### src/rtl/seq_divider_pkg.sv
// Shared types and sizing helpers for the sequential restoring divider.
package seq_divider_pkg;

  // Default divisor/remainder width; dividend and quotient are twice this.
  localparam int W_DEFAULT = 4;

  // Default dividend/quotient width (2W).
  localparam int DW_DEFAULT = 2 * W_DEFAULT;

  // Default step-counter width: enough to count 0 .. 2W-1.
  localparam int CNT_W_DEFAULT = $clog2(DW_DEFAULT);

  // Controller states: waiting for work, shifting quotient bits, holding a result.
  typedef enum logic [1:0] {
    IDLE = 2'd0,
    RUN  = 2'd1,
    DONE = 2'd2
  } state_e;

  // Step-counter width for an arbitrary W, never narrower than one bit.
  function automatic int cnt_width(input int w);
    return (2 * w > 2) ? $clog2(2 * w) : 1;
  endfunction

endpackage

### src/rtl/seq_divider_div_step.sv
// One restoring-division step: shift in the next dividend bit, trial-subtract
// the divisor and keep the difference only when it did not borrow.
module div_step
  import seq_divider_pkg::*;
#(
  parameter int W = W_DEFAULT
) (
  input  logic [W:0]   r_in,
  input  logic         q_msb,
  input  logic [W-1:0] divisor,
  output logic [W:0]   r_out,
  output logic         q_bit
);

  logic [W:0] r_shift;
  logic [W:0] diff;
  logic       borrow;

  // The incoming partial remainder is always below the divisor, so its top bit
  // is zero and shifting it out loses nothing.
  logic       r_msb_unused;
  assign r_msb_unused = r_in[W];

  // Shift, subtract with a borrow-out, then restore when the subtract underflowed.
  always_comb begin
    r_shift          = {r_in[W-1:0], q_msb};
    {borrow, diff}   = {1'b0, r_shift} - {2'b00, divisor};
    q_bit            = ~borrow;
    r_out            = borrow ? r_shift : diff;
  end

endmodule

### src/rtl/seq_divider.sv
// Sequential restoring divider: 2W-bit dividend / W-bit divisor, one quotient
// bit per clock, valid/ready handshakes on both sides.
module seq_divider
  import seq_divider_pkg::*;
#(
  parameter int W = W_DEFAULT
) (
  input  logic            clk,
  input  logic            rst_n,
  input  logic            in_valid,
  output logic            in_ready,
  input  logic [2*W-1:0]  dividend,
  input  logic [W-1:0]    divisor,
  output logic            out_valid,
  input  logic            out_ready,
  output logic [2*W-1:0]  quotient,
  output logic [W-1:0]    remainder,
  output logic            div_by_zero
);

  localparam int DW    = 2 * W;
  localparam int CNT_W = cnt_width(W);
  localparam logic [CNT_W-1:0] LAST_STEP = CNT_W'(DW - 1);

  state_e           state_q, state_d;
  logic [CNT_W-1:0] cnt_q, cnt_d;
  logic [W:0]       r_q, r_d;
  logic [DW-1:0]    q_q, q_d;
  logic [W-1:0]     div_q, div_d;
  logic             dbz_q, dbz_d;
  logic             in_ready_q, in_ready_d;
  logic             out_valid_q, out_valid_d;

  logic [W:0]       step_r;
  logic             step_bit;

  div_step #(.W(W)) u_step (
    .r_in    (r_q),
    .q_msb   (q_q[DW-1]),
    .divisor (div_q),
    .r_out   (step_r),
    .q_bit   (step_bit)
  );

  // Next-state logic: accept in IDLE, one restoring step per cycle in RUN,
  // hold the result in DONE until the consumer takes it.
  always_comb begin
    state_d     = state_q;
    cnt_d       = cnt_q;
    r_d         = r_q;
    q_d         = q_q;
    div_d       = div_q;
    dbz_d       = dbz_q;
    in_ready_d  = in_ready_q;
    out_valid_d = out_valid_q;

    case (state_q)
      IDLE: begin
        if (in_valid) begin
          div_d      = divisor;
          cnt_d      = '0;
          in_ready_d = 1'b0;
          if (divisor == '0) begin
            q_d         = '1;
            r_d         = {1'b0, dividend[W-1:0]};
            dbz_d       = 1'b1;
            out_valid_d = 1'b1;
            state_d     = DONE;
          end else begin
            q_d     = dividend;
            r_d     = '0;
            dbz_d   = 1'b0;
            state_d = RUN;
          end
        end
      end
      RUN: begin
        r_d   = step_r;
        q_d   = {q_q[DW-2:0], step_bit};
        cnt_d = cnt_q + CNT_W'(1);
        if (cnt_q == LAST_STEP) begin
          out_valid_d = 1'b1;
          state_d     = DONE;
        end
      end
      DONE: begin
        if (out_ready) begin
          out_valid_d = 1'b0;
          in_ready_d  = 1'b1;
          state_d     = IDLE;
        end
      end
      default: begin
        out_valid_d = 1'b0;
        in_ready_d  = 1'b1;
        state_d     = IDLE;
      end
    endcase
  end

  // State and datapath registers; reset abandons any operation in flight.
  always_ff @(posedge clk or negedge rst_n) begin
    if (!rst_n) begin
      state_q     <= IDLE;
      cnt_q       <= '0;
      r_q         <= '0;
      q_q         <= '0;
      div_q       <= '0;
      dbz_q       <= 1'b0;
      in_ready_q  <= 1'b1;
      out_valid_q <= 1'b0;
    end else begin
      state_q     <= state_d;
      cnt_q       <= cnt_d;
      r_q         <= r_d;
      q_q         <= q_d;
      div_q       <= div_d;
      dbz_q       <= dbz_d;
      in_ready_q  <= in_ready_d;
      out_valid_q <= out_valid_d;
    end
  end

  assign in_ready    = in_ready_q;
  assign out_valid   = out_valid_q;
  assign quotient    = q_q;
  assign remainder   = r_q[W-1:0];
  assign div_by_zero = dbz_q;

endmodule

### config.mk
export PLATFORM = asap7
export DESIGN_NAME = seq_divider
export DESIGN_NICKNAME = d
export VERILOG_FILES = /design/src/rtl/seq_divider_pkg.sv /design/src/rtl/seq_divider_div_step.sv /design/src/rtl/seq_divider.sv
export SDC_FILE = /design/constraint.sdc
export NUM_CORES = 1
export LEC_CHECK = 0
export BUFFER_PORTS_ARGS = -buffer_cell BUFx2_ASAP7_75t_R
export CORE_ASPECT_RATIO = 1.2
export CORE_MARGIN = 2
export CORE_UTILIZATION = 55
export CORNER = WC
export CTS_CLUSTER_DIAMETER = 40
export DETAILED_ROUTE_END_ITERATION = 12
export MAX_ROUTING_LAYER = M5
export PLACE_DENSITY = 0.88
export SLEW_MARGIN = 20
export SYNTH_ARGS = -nofsm -noshare
export SYNTH_HDL_FRONTEND = slang
export SYNTH_SLANG_ARGS = --single-unit
export TNS_END_PERCENT = 10
### constraint.sdc
# times in ps, capacitances in fF
create_clock -name clk -period 490 [get_ports clk]
set_clock_uncertainty 10 [all_clocks]
set_input_delay 0 -clock clk [delete_from_list [all_inputs] [get_ports clk]]
set_output_delay 0 -clock clk [all_outputs]
set_load 2 [all_outputs]
==> out/metrics.csv, run 1 <==
stage,metric,value,unit
detailed_routing,vias,1792,
detailed_routing,routed-wl-m4,43,microns
detailed_routing,avgViaCountPerCell,6.14,
clock_tree,htree_levels,1,
placed_design,gp_congestion,0.574,
clock_tree,path_clk_slew,65,ps
critical_path,start_kind,flip-flop,
pwr,p_leak,257,nW
sta,hold_viol_final,0,
sta,slew_headroom,0.380,
critical_path,end_kind,flip-flop,
synth,synthCells,158,
layout,layoutNonFillerInstCount,292,
clock_tree,cts_sinks,24,
placed_design,dp_hpwl,377,microns
clock_tree,clkLatencyLatePin,74,ps
clock_tree,cts-resized-gates,0,
synth,netlist_area,22.6,sq um
synth,avgSynthCellArea,0.143,sq um
synth,yosysWarnings,1,
sta,fin_crit,459,ps
critical_path,cp_max_fo,4,
pwr,ir_worst_vdd,0.00694,V
clock_tree,cts_buffers,3,
run,cap_violations,0,
synth,synthDistinctLibCells,34,
clock_tree,cts_tree,built,
layout,nNetsFinal,260,
grt,grt_max_degree,25,
critical_path,cp.required,526,ps
sta,fmax,2180,MHz
floorplan,die_h,11.0,microns
sta,tightestPinTransition,198,ps
placed_design,port_buffers,30,
sta,whs,5.57,ps
layout,area_growth,30.3,%
synth,ys_top_cells_by_area,"DFFASRHQNx1 40%, NAND2x1 4.6%, AO21x1 4.2%, OA211x2 3.6%, OA21x2 3.6%",
clock_tree,cts_buffer_depth,2,
detailed_routing,wl_m2,149,microns
detailed_routing,drt_wl_total,517,microns
detailed_routing,drc,0,
layout,antenna_cells,0,
floorplan,core-area,39.0,sq um
synth,yosysTopAreaCell,DFFASRHQNx1,
detailed_routing,dr.pass1.iters,4,
clock_tree,cts_setup_buffers,0,
floorplan,rows,25,
sta,rsz0062_at_grt,no,
floorplan,ioPinCount,31,
grt,grt_pass1_wl,851,microns
clock_tree,cts_hold_buf,34,
pwr,powerDensity,11300,mW/mm^2
clock_tree,cts-root-buf,BUFx2,
sta,finalCritPeriodShare,0.937,
sta,setup_violations,0,
floorplan,die-area,109,sq um
sta,timing.final.ws_setup,30.7,ps
detailed_routing,final_antenna_net_count,0,
detailed_routing,dr.first_iter.drc_count,110,
synth,synth-seq-cells,24,
placed_design,pre_cts_ws,41.4,ps
sta,setup_tns,0,ps
hold_path,hold_path.class,in -> reg,
critical_path,crit_arrival,495,ps
floorplan,initial_core_util,0.581,
synth,synth_top_area_frac,0.402,
sta,drv_slew,0,
detailed_routing,post_drt_wl_per_cell,1.77,microns
grt,grt_pass1_vias,1780,
placed_design,dp_cells,254,
floorplan,fp.dieW,9.86,microns
synth,yosysSeqAreaShare,0.402,
critical_path,critPathKind,reg -> reg,
run_status,status,"complete, no violations",
detailed_routing,dr_wl_m3,289,microns
layout,drive_gt1_frac,0.463,
layout,fill_cells,179,
grt,grt_use_total,0.0769,
grt,overflow,0,
## metrics by stage
step                       util  total power (W)  cell area (sq um)
after floorplan               -         0.000275               23.6
after global routing      0.756         0.000346               29.5
after detailed placement  0.685         0.000305               26.7
final                     0.756         0.000333               29.5
after global placement    0.685         0.000300               26.7
after CTS                 0.756         0.000332               29.5
## report_power, final
group | leakage [nW] | internal, W | total (W) | switching (W)
Clock | 3.89 | 0.00000572 | 0.0000199 | 0.0000142
Sequential | 57.2 | 0.0000786 | 0.000102 | 0.0000230
Combinational | 196 | 0.000104 | 0.000211 | 0.000108
Total | 257 | 0.000188 | 0.000333 | 0.000145
## path summary, 6_finish.rpt
kind	startpoint	to	slack [ps]	cells past startpoint
max	div_q[0]	r_q[2]	31	8
min	divisor[2]	state_q[1]	6	5
max reg2reg	div_q[0]	r_q[2]	31	8
min reg2reg	quotient[3]	quotient[3]	76	1
max in group asynchronous	rst_n	in_ready	360	5
min in group asynchronous	rst_n	div_q[2]	21	5
## flip-flops by register name (all words and copies together) (netlist names)
register / cells
r_q: 4
out_valid: 1
div_q: 4
div_by_zero: 1
in_ready: 1
cnt_q: 3
state_q: 2
quotient: 8
## synth_stat cells
| master | number |
|---|---|
| AND2x2 | 5 |
| AND3x1 | 2 |
| AND5x1 | 4 |
| AO211x2 | 1 |
| AO21x1 | 11 |
| AO221x1 | 5 |
| AO222x2 | 1 |
| AO22x1 | 1 |
| AO31x2 | 2 |
| AOI211x1 | 1 |
| AOI21x1 | 6 |
| BUFx2 | 7 |
| BUFx3 | 4 |
| DFFASRHQNx1 | 24 |
| FAx1 | 1 |
| INVx1 | 18 |
| INVx2 | 3 |
| INVx4 | 1 |
| NAND2x1 | 12 |
| NAND3x2 | 1 |
| NOR2x1 | 7 |
| NOR3x1 | 2 |
| OA211x2 | 7 |
| OA21x2 | 8 |
| OA222x2 | 1 |
| OA22x2 | 1 |
| OA31x2 | 2 |
| OAI21x1 | 5 |
| OR2x2 | 3 |
| OR3x1 | 6 |
| OR4x1 | 1 |
| OR4x2 | 1 |
| TIEHIx1 | 1 |
| XNOR2x2 | 3 |
## area by class of cell
cell class | count | area (sq um) | area share
Clock buffer | 3 | 0.219 | 0.00741
Clock inverter | 1 | 0.0729 | 0.00247
Inverter | 22 | 1.05 | 0.0356
Multi-Input combinational cell | 100 | 11.6 | 0.393
Sequential cell | 24 | 9.10 | 0.308
Tap cell | 50 | 1.46 | 0.0494
Tie cell | 24 | 1.05 | 0.0356
Timing Repair Buffer | 68 | 4.96 | 0.168
## worst max-delay path, stage by stage (launching register included)
cell and delay (ps):
DFFASRHQNx1 125, INVx1 35, NAND2x1 30, FAx1 42
XNOR2x2 66, XNOR2x2 44, AND2x2 31, OAI21x1 24
NAND3x2 23
## routing by layer
layer | part of all wire | vias to the layer above | track usage
M1 | - | 690 | -
M2 | 0.29 | 962 | 0.107
M3 | 0.56 | 106 | 0.133
M4 | 0.083 | 34 | 0.0169
M5 | 0.066 | 0 | 0.0288
M6 | 0 | 0 | -
M7 | 0 | - | -
## cell families (layout without fill, tap and decap cells)
kind of cell | count (synthesis) | in the layout | share of synthesized area
adder cells (fa/ha/maj) | 1 | 1 | 0.00901
flip-flops | 24 | 24 | 0.402
AO/OA/AOI/OAI | 52 | 52 | 0.289
AND/OR/NAND/NOR | 44 | 44 | 0.193
buffers and inverters | 33 | 94 | 0.0844
other | 1 | 24 | 0.00193
XOR/XNOR | 3 | 3 | 0.0212
## placed cells by master (no fill, tap or decap), types with 2 or more instances in the layout
master / n
AND3x1: 2
NOR2x1: 7
OR3x1: 6
DFFASRHQNx1: 24
OAI21x1: 5
OA211x2: 7
AND2x2: 5
AO221x1: 5
INVx1: 18
OA31x2: 2
XNOR2x2: 3
BUFx2: 71
AND5x1: 4
AO21x1: 11
NAND2x1: 12
TIEHIx1: 24
AO31x2: 2
OA21x2: 8
NOR3x1: 2
OR2x2: 3
AOI21x1: 6
INVx2: 3
Power figures use the tool's default switching activity.
==> run 2, diff against run 1 <==
--- a/config.mk
+++ b/config.mk
@@ -18,4 +18,4 @@
 export SYNTH_ARGS = -nofsm -noshare
 export SYNTH_HDL_FRONTEND = slang
 export SYNTH_SLANG_ARGS = --single-unit
-export TNS_END_PERCENT = 10
+export TNS_END_PERCENT = 100
==> constraint.sdc (replaced) <==
# times in ps, capacitances in fF
create_clock -name clk -period 550 [get_ports clk]
set_clock_uncertainty 10 [all_clocks]
set_input_delay 0 -clock clk [delete_from_list [all_inputs] [get_ports clk]]
set_output_delay 0 -clock clk [all_outputs]
set_load 2 [all_outputs]
==> run 2 against run 1 <==
  * Largest power group unchanged
  * Total power is 12% lower
  * Final area is 0.49% lower
  * Hold slack better by 1.7 ps
  * Critical path type unchanged
  * Final cell count is 0.68% lower
  * Sequential cell count stayed put
  * Die area stayed put
  * Clock power is 14% lower
  * Sequential share of layout area is 0.15 points higher
  * Core utilization is 0.37 points lower
  * Critical path depth is 4 lower
  * Count of clock-buffer cells in the layout stayed put
==> out/metrics.csv, run 2 (synthesis results as in run 1) <==
stage,metric,value,unit,change
critical_path,start_kind,flip-flop,,
floorplan,die_h,11.0,microns,unchanged
sta,setup_violations,0,,unchanged
clock_tree,clkLatencyLatePin,73,ps,about the same
detailed_routing,dr_wl_m3,261,microns,-9.7%
critical_path,crit_arrival,494,ps,-2 ps
grt,grt_max_degree,25,,unchanged
floorplan,fp.dieW,9.86,microns,unchanged
detailed_routing,dr.first_iter.drc_count,81,,-26%
critical_path,cp_max_fo,14,,+10
layout,final_common_cell,BUFx2,,
detailed_routing,avgViaCountPerCell,6.20,,+0.97%
clock_tree,cts_buffers,3,,unchanged
critical_path,cp_cell_sequence,NAND2x1 -> AND2x2 -> AO21x1 -> OA31x2,,
detailed_routing,final_antenna_net_count,0,,unchanged
sta,timing.final.ws_setup,94.3,ps,+63.6 ps
critical_path,end_kind,flip-flop,,
clock_tree,cts-resized-gates,0,,unchanged
pwr,pwr-share-clk,0.059,,about the same
detailed_routing,wl_m2,156,microns,+4.7%
placed_design,port_buffers,30,,unchanged
layout,nNetsFinal,258,,-0.77%
floorplan,initial_core_util,0.581,,unchanged
grt,grt_use_total,0.0726,,-0.00433
layout,stdcell_area,29.3,sq um,-0.49%
detailed_routing,drc,0,,unchanged
sta,fin_crit,456,ps,-3.61 ps
sta,drv_slew,0,,unchanged
floorplan,die-area,109,sq um,unchanged
clock_tree,cts_sinks,24,,unchanged
clock_tree,htree_levels,1,,unchanged
sta,rsz0062_at_grt,no,,
pwr,internal-power,0.000166,W,-12%
layout,fill_cells,194,,+8.4%
critical_path,worstPathBufferInverterCount,0,,-1
hold_path,hold_path.class,in -> reg,,
placed_design,dp_hpwl,364,microns,-3.6%
sta,tightestPinTransition,196,ps,-2.48 ps
critical_path,slowest_stage,DFFASRHQNx1,,
layout,mostFrequentLayoutCells,"69 x BUFx2, 24 x DFFASRHQNx1, 24 x TIEHIx1, 18 x INVx1, 12 x NAND2x1",,
sta,finalCritPeriodShare,0.829,,-0.109
layout,drive_gt1_frac,0.458,,-0.00448
pwr,switchingPower,0.000126,W,-13%
run,cap_violations,0,,unchanged
run_status,status,"complete, no violations",,
pwr,power.total,0.000293,W,-12%
layout,multi_input_area,11.6,sq um,unchanged
critical_path,cp.required,588,ps,+62 ps
layout,area_growth,29.6,%,
detailed_routing,routed-wl-m4,43,microns,unchanged
clock_tree,cts_buffer_depth,2,,unchanged
sta,hold_viol_final,0,,unchanged
pwr,p_sw_frac,0.431,,-0.00356
detailed_routing,post_drt_wl_per_cell,1.68,microns,-5.2%
pwr,seqPwrFrac,0.322,,+0.017
clock_tree,path_clk_slew,63,ps,-2 ps
detailed_routing,drt_wl_total,487,microns,-5.8%
sta,setup_tns,0,ps,unchanged
grt,overflow,0,,unchanged
detailed_routing,vias,1797,,+0.28%
pwr,pwr-share-comb,0.619,,-0.016
placed_design,placed_area,26.5,sq um,-0.82%
detailed_routing,dr.pass1.iters,4,,unchanged
layout,antenna_cells,0,,unchanged
clock_tree,cts-root-buf,BUFx2,,
critical_path,path_delay_family,simple AND/OR/NAND/NOR gates,,
layout,regArea,9.10,sq um,unchanged
pwr,ir_worst_vdd,0.00603,V,-13%
pwr,p_leak,254,nW,-1.1%
critical_path,critPathKind,reg -> reg,,
placed_design,pre_cts_ws,110,ps,+68.7 ps
critical_path,slowest_delay,160,ps,+35 ps
grt,grt_pass1_wl,813,microns,-4.5%
floorplan,rows,25,,unchanged
grt,grt_pass1_vias,1745,,-2.0%
layout,largest_reg_flops,8,,unchanged
floorplan,ioPinCount,31,,unchanged
sta,fmax,2190,MHz,+0.79%
placed_design,gp_congestion,0.535,,-6.9%
pwr,powerDensity,9970,mW/mm^2,-12%
clock_tree,cts_tree,built,,
floorplan,core-area,39.0,sq um,unchanged
sta,slew_headroom,0.388,,+0.00776
[run 2: per-stage QoR]
stage               std cells   util  hold slack [ps]
finish                    290  0.753             7.30
global route              290  0.753             6.91
CTS                       290  0.753             5.25
detailed placement        251  0.680             25.5
global placement          251  0.680             25.1
floorplan                 181      -            -52.8
[run 2: power by group through the flow]
stage,sequential [W],combinational [W],clock [W]
floorplan,0.0000869,0.000158,0
global placement,0.0000942,0.000171,0
detailed placement,0.0000953,0.000174,0
CTS,0.0000939,0.000181,0.0000178
global route,0.0000960,0.000190,0.0000186
finish,0.0000943,0.000181,0.0000172
[run 2: repair_timing]
| action | 4_1_cts | 5_1_grt |
|---|---|---|
| hold endpoints to repair | 44 | 0 |
| setup buffers | 0 | 0 |
| hold buffers | 35 | 0 |
[run 2: worst min-delay path: stages]
cell and delay [ps]:
BUFx2 19, BUFx2 22, BUFx2 23, INVx1 11, AND3x1 22, AO21x1 27
[run 2: cell type report]
type,count,share of cell area
Clock buffer,3,0.00745
Clock inverter,1,0.00248
Inverter,22,0.0358
Multi-Input combinational cell,100,0.395
Sequential cell,24,0.310
Tap cell,50,0.0497
Tie cell,24,0.0358
Timing Repair Buffer,66,0.164
[run 2: routing by layer]
metal  share of wire  GRT usage
M3              0.54      0.124
M2              0.32      0.108
M6                 0          -
M7                 0          -
M4             0.088     0.0158
M5             0.053     0.0217
[run 2: path summary, 6_finish.rpt]
path                                   from          end  slack (ps)  depth (start not counted)
worst max-delay path             state_q[1]       r_q[3]          94                          4
worst min-delay path              out_ready   state_q[1]           7                          6
worst max register to register   state_q[1]       r_q[3]          94                          4
worst min register to register  quotient[3]  quotient[3]          72                          1
max in group asynchronous             rst_n     in_ready         422                          5
min in group asynchronous             rst_n     div_q[1]          21                          5
==> run 3, diff against run 2 <==
==> constraint.sdc (replaced) <==
# times in ps, capacitances in fF
create_clock -name clk -period 450 [get_ports clk]
set_clock_uncertainty 10 [all_clocks]
set_input_delay 0 -clock clk [delete_from_list [all_inputs] [get_ports clk]]
set_output_delay 0 -clock clk [all_outputs]
set_load 2 [all_outputs]
==> run 3 against run 2 <==
  * Setup slack worse by 82 ps
  * Final cell count rose by 2.4%
  * Global-route usage increased by 0.73 points
  * Largest power group unchanged
  * Final area increased by 1.7%
  * Sequential share of layout area shrank 0.53 points
  * Critical path depth rose by 4
  * Via count rose by 3.5%
  * Highest routed layer unchanged
  * Critical endpoint is now r_q[2]
  * Core utilization up 1.3 points
==> out/metrics.csv, run 3 (synthesis results as in run 1) <==
stage,metric,value,unit,change
run_status,status,"complete, no violations",,
floorplan,die-area,109,sq um,unchanged
critical_path,critPathKind,reg -> reg,,
clock_tree,clkLatencyLatePin,75,ps,+2 ps
layout,fill_cells,179,,-7.7%
clock_tree,htree_levels,1,,unchanged
clock_tree,cts_sinks,24,,unchanged
floorplan,core-area,39.0,sq um,unchanged
detailed_routing,final_antenna_net_count,0,,unchanged
layout,area_growth,31.9,%,
sta,hold_viol_final,0,,unchanged
detailed_routing,drt_wl_total,546,microns,+12%
layout,final_common_cell,BUFx2,,
sta,tightestPinTransition,166,ps,-30.2 ps
pwr,pwr-share-comb,0.651,,+0.032
layout,antenna_cells,0,,unchanged
detailed_routing,dr.first_iter.drc_count,99,,+22%
pwr,p_leak,261,nW,+2.9%
hold_path,hold_depth,6,,unchanged
layout,stdcell_area,29.9,sq um,+1.7%
clock_tree,cts_buffers,3,,unchanged
grt,grt_pass1_wl,885,microns,+8.9%
layout,mostFrequentLayoutCells,"76 x BUFx2, 24 x DFFASRHQNx1, 24 x TIEHIx1, 18 x INVx1, 12 x NAND2x1",,
detailed_routing,wl_m2,151,microns,-3.2%
critical_path,r2r_setup_slack,12,ps,-82 ps
pwr,seqPwrFrac,0.290,,-0.032
grt,grt_max_degree,25,,unchanged
sta,timing.final.ws_setup,12.5,ps,-81.8 ps
floorplan,rows,25,,unchanged
floorplan,initial_core_util,0.581,,unchanged
critical_path,start_kind,flip-flop,,
detailed_routing,avgViaCountPerCell,6.26,,+1.1%
critical_path,cp.required,486,ps,-102 ps
clock_tree,cts_setup_buffers,0,,unchanged
clock_tree,cts-resized-gates,0,,unchanged
pwr,powerDensity,12400,mW/mm^2,+24%
placed_design,port_buffers,30,,unchanged
critical_path,cp_max_fo,2,,-12
floorplan,fp.dieW,9.86,microns,unchanged
critical_path,worstPathBufferInverterCount,1,,+1
floorplan,ioPinCount,31,,unchanged
detailed_routing,drc,0,,unchanged
sta,finalCritPeriodShare,0.972,,+0.144
clock_tree,path_clk_slew,67,ps,+4 ps
placed_design,dp_cells,259,,+3.2%
sta,slew_headroom,0.482,,+0.0945
critical_path,slowest_stage,DFFASRHQNx1,,
sta,fin_crit,438,ps,-18.2 ps
sta,fmax,2290,MHz,+4.2%
pwr,p_sw_frac,0.434,,+0.00300
layout,largest_reg_flops,8,,unchanged
critical_path,end_kind,flip-flop,,
pwr,power.total,0.000369,W,+26%
hold_path,min_to,state_q[1],,
critical_path,path_delay_family,XOR/XNOR gates,,
clock_tree,cts_buffer_depth,2,,unchanged
placed_design,pre_cts_ws,25.7,ps,-84.4 ps
critical_path,crit_arrival,473,ps,-20 ps
detailed_routing,vias,1860,,+3.5%
pwr,pwr-share-clk,0.059,,about the same
critical_path,crit_top_cell,XNOR2x2,,
hold_path,hp-start,out_ready,,
placed_design,placed_area,27.1,sq um,+2.2%
grt,grt_pass1_vias,1894,,+8.5%
detailed_routing,routed-wl-m4,48,microns,+12%
pwr,internal-power,0.000209,W,+25%
floorplan,die_h,11.0,microns,unchanged
critical_path,reg2reg_to,r_q[2],,
layout,regArea,9.10,sq um,unchanged
pwr,switchingPower,0.000160,W,+27%
critical_path,ff2ff_path_depth,8,,+4
grt,overflow,0,,unchanged
critical_path,slowest_delay,107,ps,-53 ps
clock_tree,cts_tree,built,,
run,cap_violations,0,,unchanged
sta,setup_violations,0,,unchanged
hold_path,hold_path.class,in -> reg,,
placed_design,gp_congestion,0.592,,+11%
layout,multi_input_area,11.6,sq um,unchanged
detailed_routing,dr_wl_m3,319,microns,+22%
grt,grt_use_total,0.0799,,+0.00732
critical_path,cp_cell_sequence,INVx1 -> NAND2x1 -> FAx1 -> XNOR2x2 -> XNOR2x2 -> AND2x2 -> OAI21x1 -> NAND3x2,,
pwr,ir_worst_vdd,0.00672,V,+11%
sta,drv_slew,0,,unchanged
clock_tree,cts-root-buf,BUFx2,,
sta,rsz0062_at_grt,no,,
detailed_routing,post_drt_wl_per_cell,1.84,microns,+9.5%
detailed_routing,dr.pass1.iters,3,,-1
layout,drive_gt1_frac,0.474,,+0.0154
sta,setup_tns,0,ps,unchanged
critical_path,r2r-start,div_q[0],,
layout,layoutNonFillerInstCount,297,,+2.4%
placed_design,dp_hpwl,400,microns,+10%
layout,nNetsFinal,265,,+2.7%
-- run 3: cell count changes in the layout (fill, tap and decap cells not counted) --
cell	previous run	this run
BUFx2	69	76
-- run 3: metrics by stage --
stage	hold slack [ps]	utilization
floorplan	-52.8	-
global placement	25.6	0.695
detailed placement	26.6	0.695
CTS	0.943	0.764
global route	5.75	0.766
finish	6.27	0.766
-- run 3: layout make-up --
cell class,count,area share
clock inverter,1,0.00244
clock buffer,3,0.00732
multi-input combinational,100,0.388
sequential,24,0.305
tap,50,0.0488
tie,24,0.0352
inverter,22,0.0352
timing repair buffer,73,0.178
-- run 3: worst max-delay path by stage --
stage | cells past startpoint | endpoint | start
finish | 8 | r_q[2] | div_q[0]
global route | 8 | r_q[2] | div_q[0]
CTS | 8 | r_q[2] | div_q[0]
detailed placement | 8 | r_q[2] | div_q[0]
global placement | 8 | r_q[2] | div_q[0]
floorplan | 8 | r_q[2] | div_q[0]
-- run 3: metal layers --
layer,up-vias,global-route usage,part of all wire
M6,0,-,0
M1,700,-,-
M5,0,0.0220,0.049
M4,28,0.0180,0.088
M7,-,-,0
M2,1003,0.107,0.28
M3,129,0.147,0.58
-- run 3: worst min-delay path, delay by kind of cell --
| kind | cells | cell delay [ps] |
|---|---|---|
| AND/OR/NAND/NOR | 1 | 23 |
| buffers and inverters | 4 | 77 |
| AO/OA/AOI/OAI | 1 | 27 |
-- run 3: power groups by stage --
| stage | clock, W | combinational (W) | sequential (W) |
|---|---|---|---|
| 2_1_floorplan | 0 | 0.000193 | 0.000106 |
| 3_3_place_gp | 0 | 0.000225 | 0.000107 |
| 3_5_place_dp | 0 | 0.000231 | 0.000108 |
| 4_1_cts | 0.0000220 | 0.000240 | 0.000106 |
| 5_1_grt | 0.0000237 | 0.000250 | 0.000109 |
| 6_report | 0.0000218 | 0.000240 | 0.000107 |
-- run 3: what timing repair did --
action | in CTS | in global routing
hold buffers | 33 | 1
setup endpoints to repair | 0 | 0
hold endpoints to repair | 45 | 1
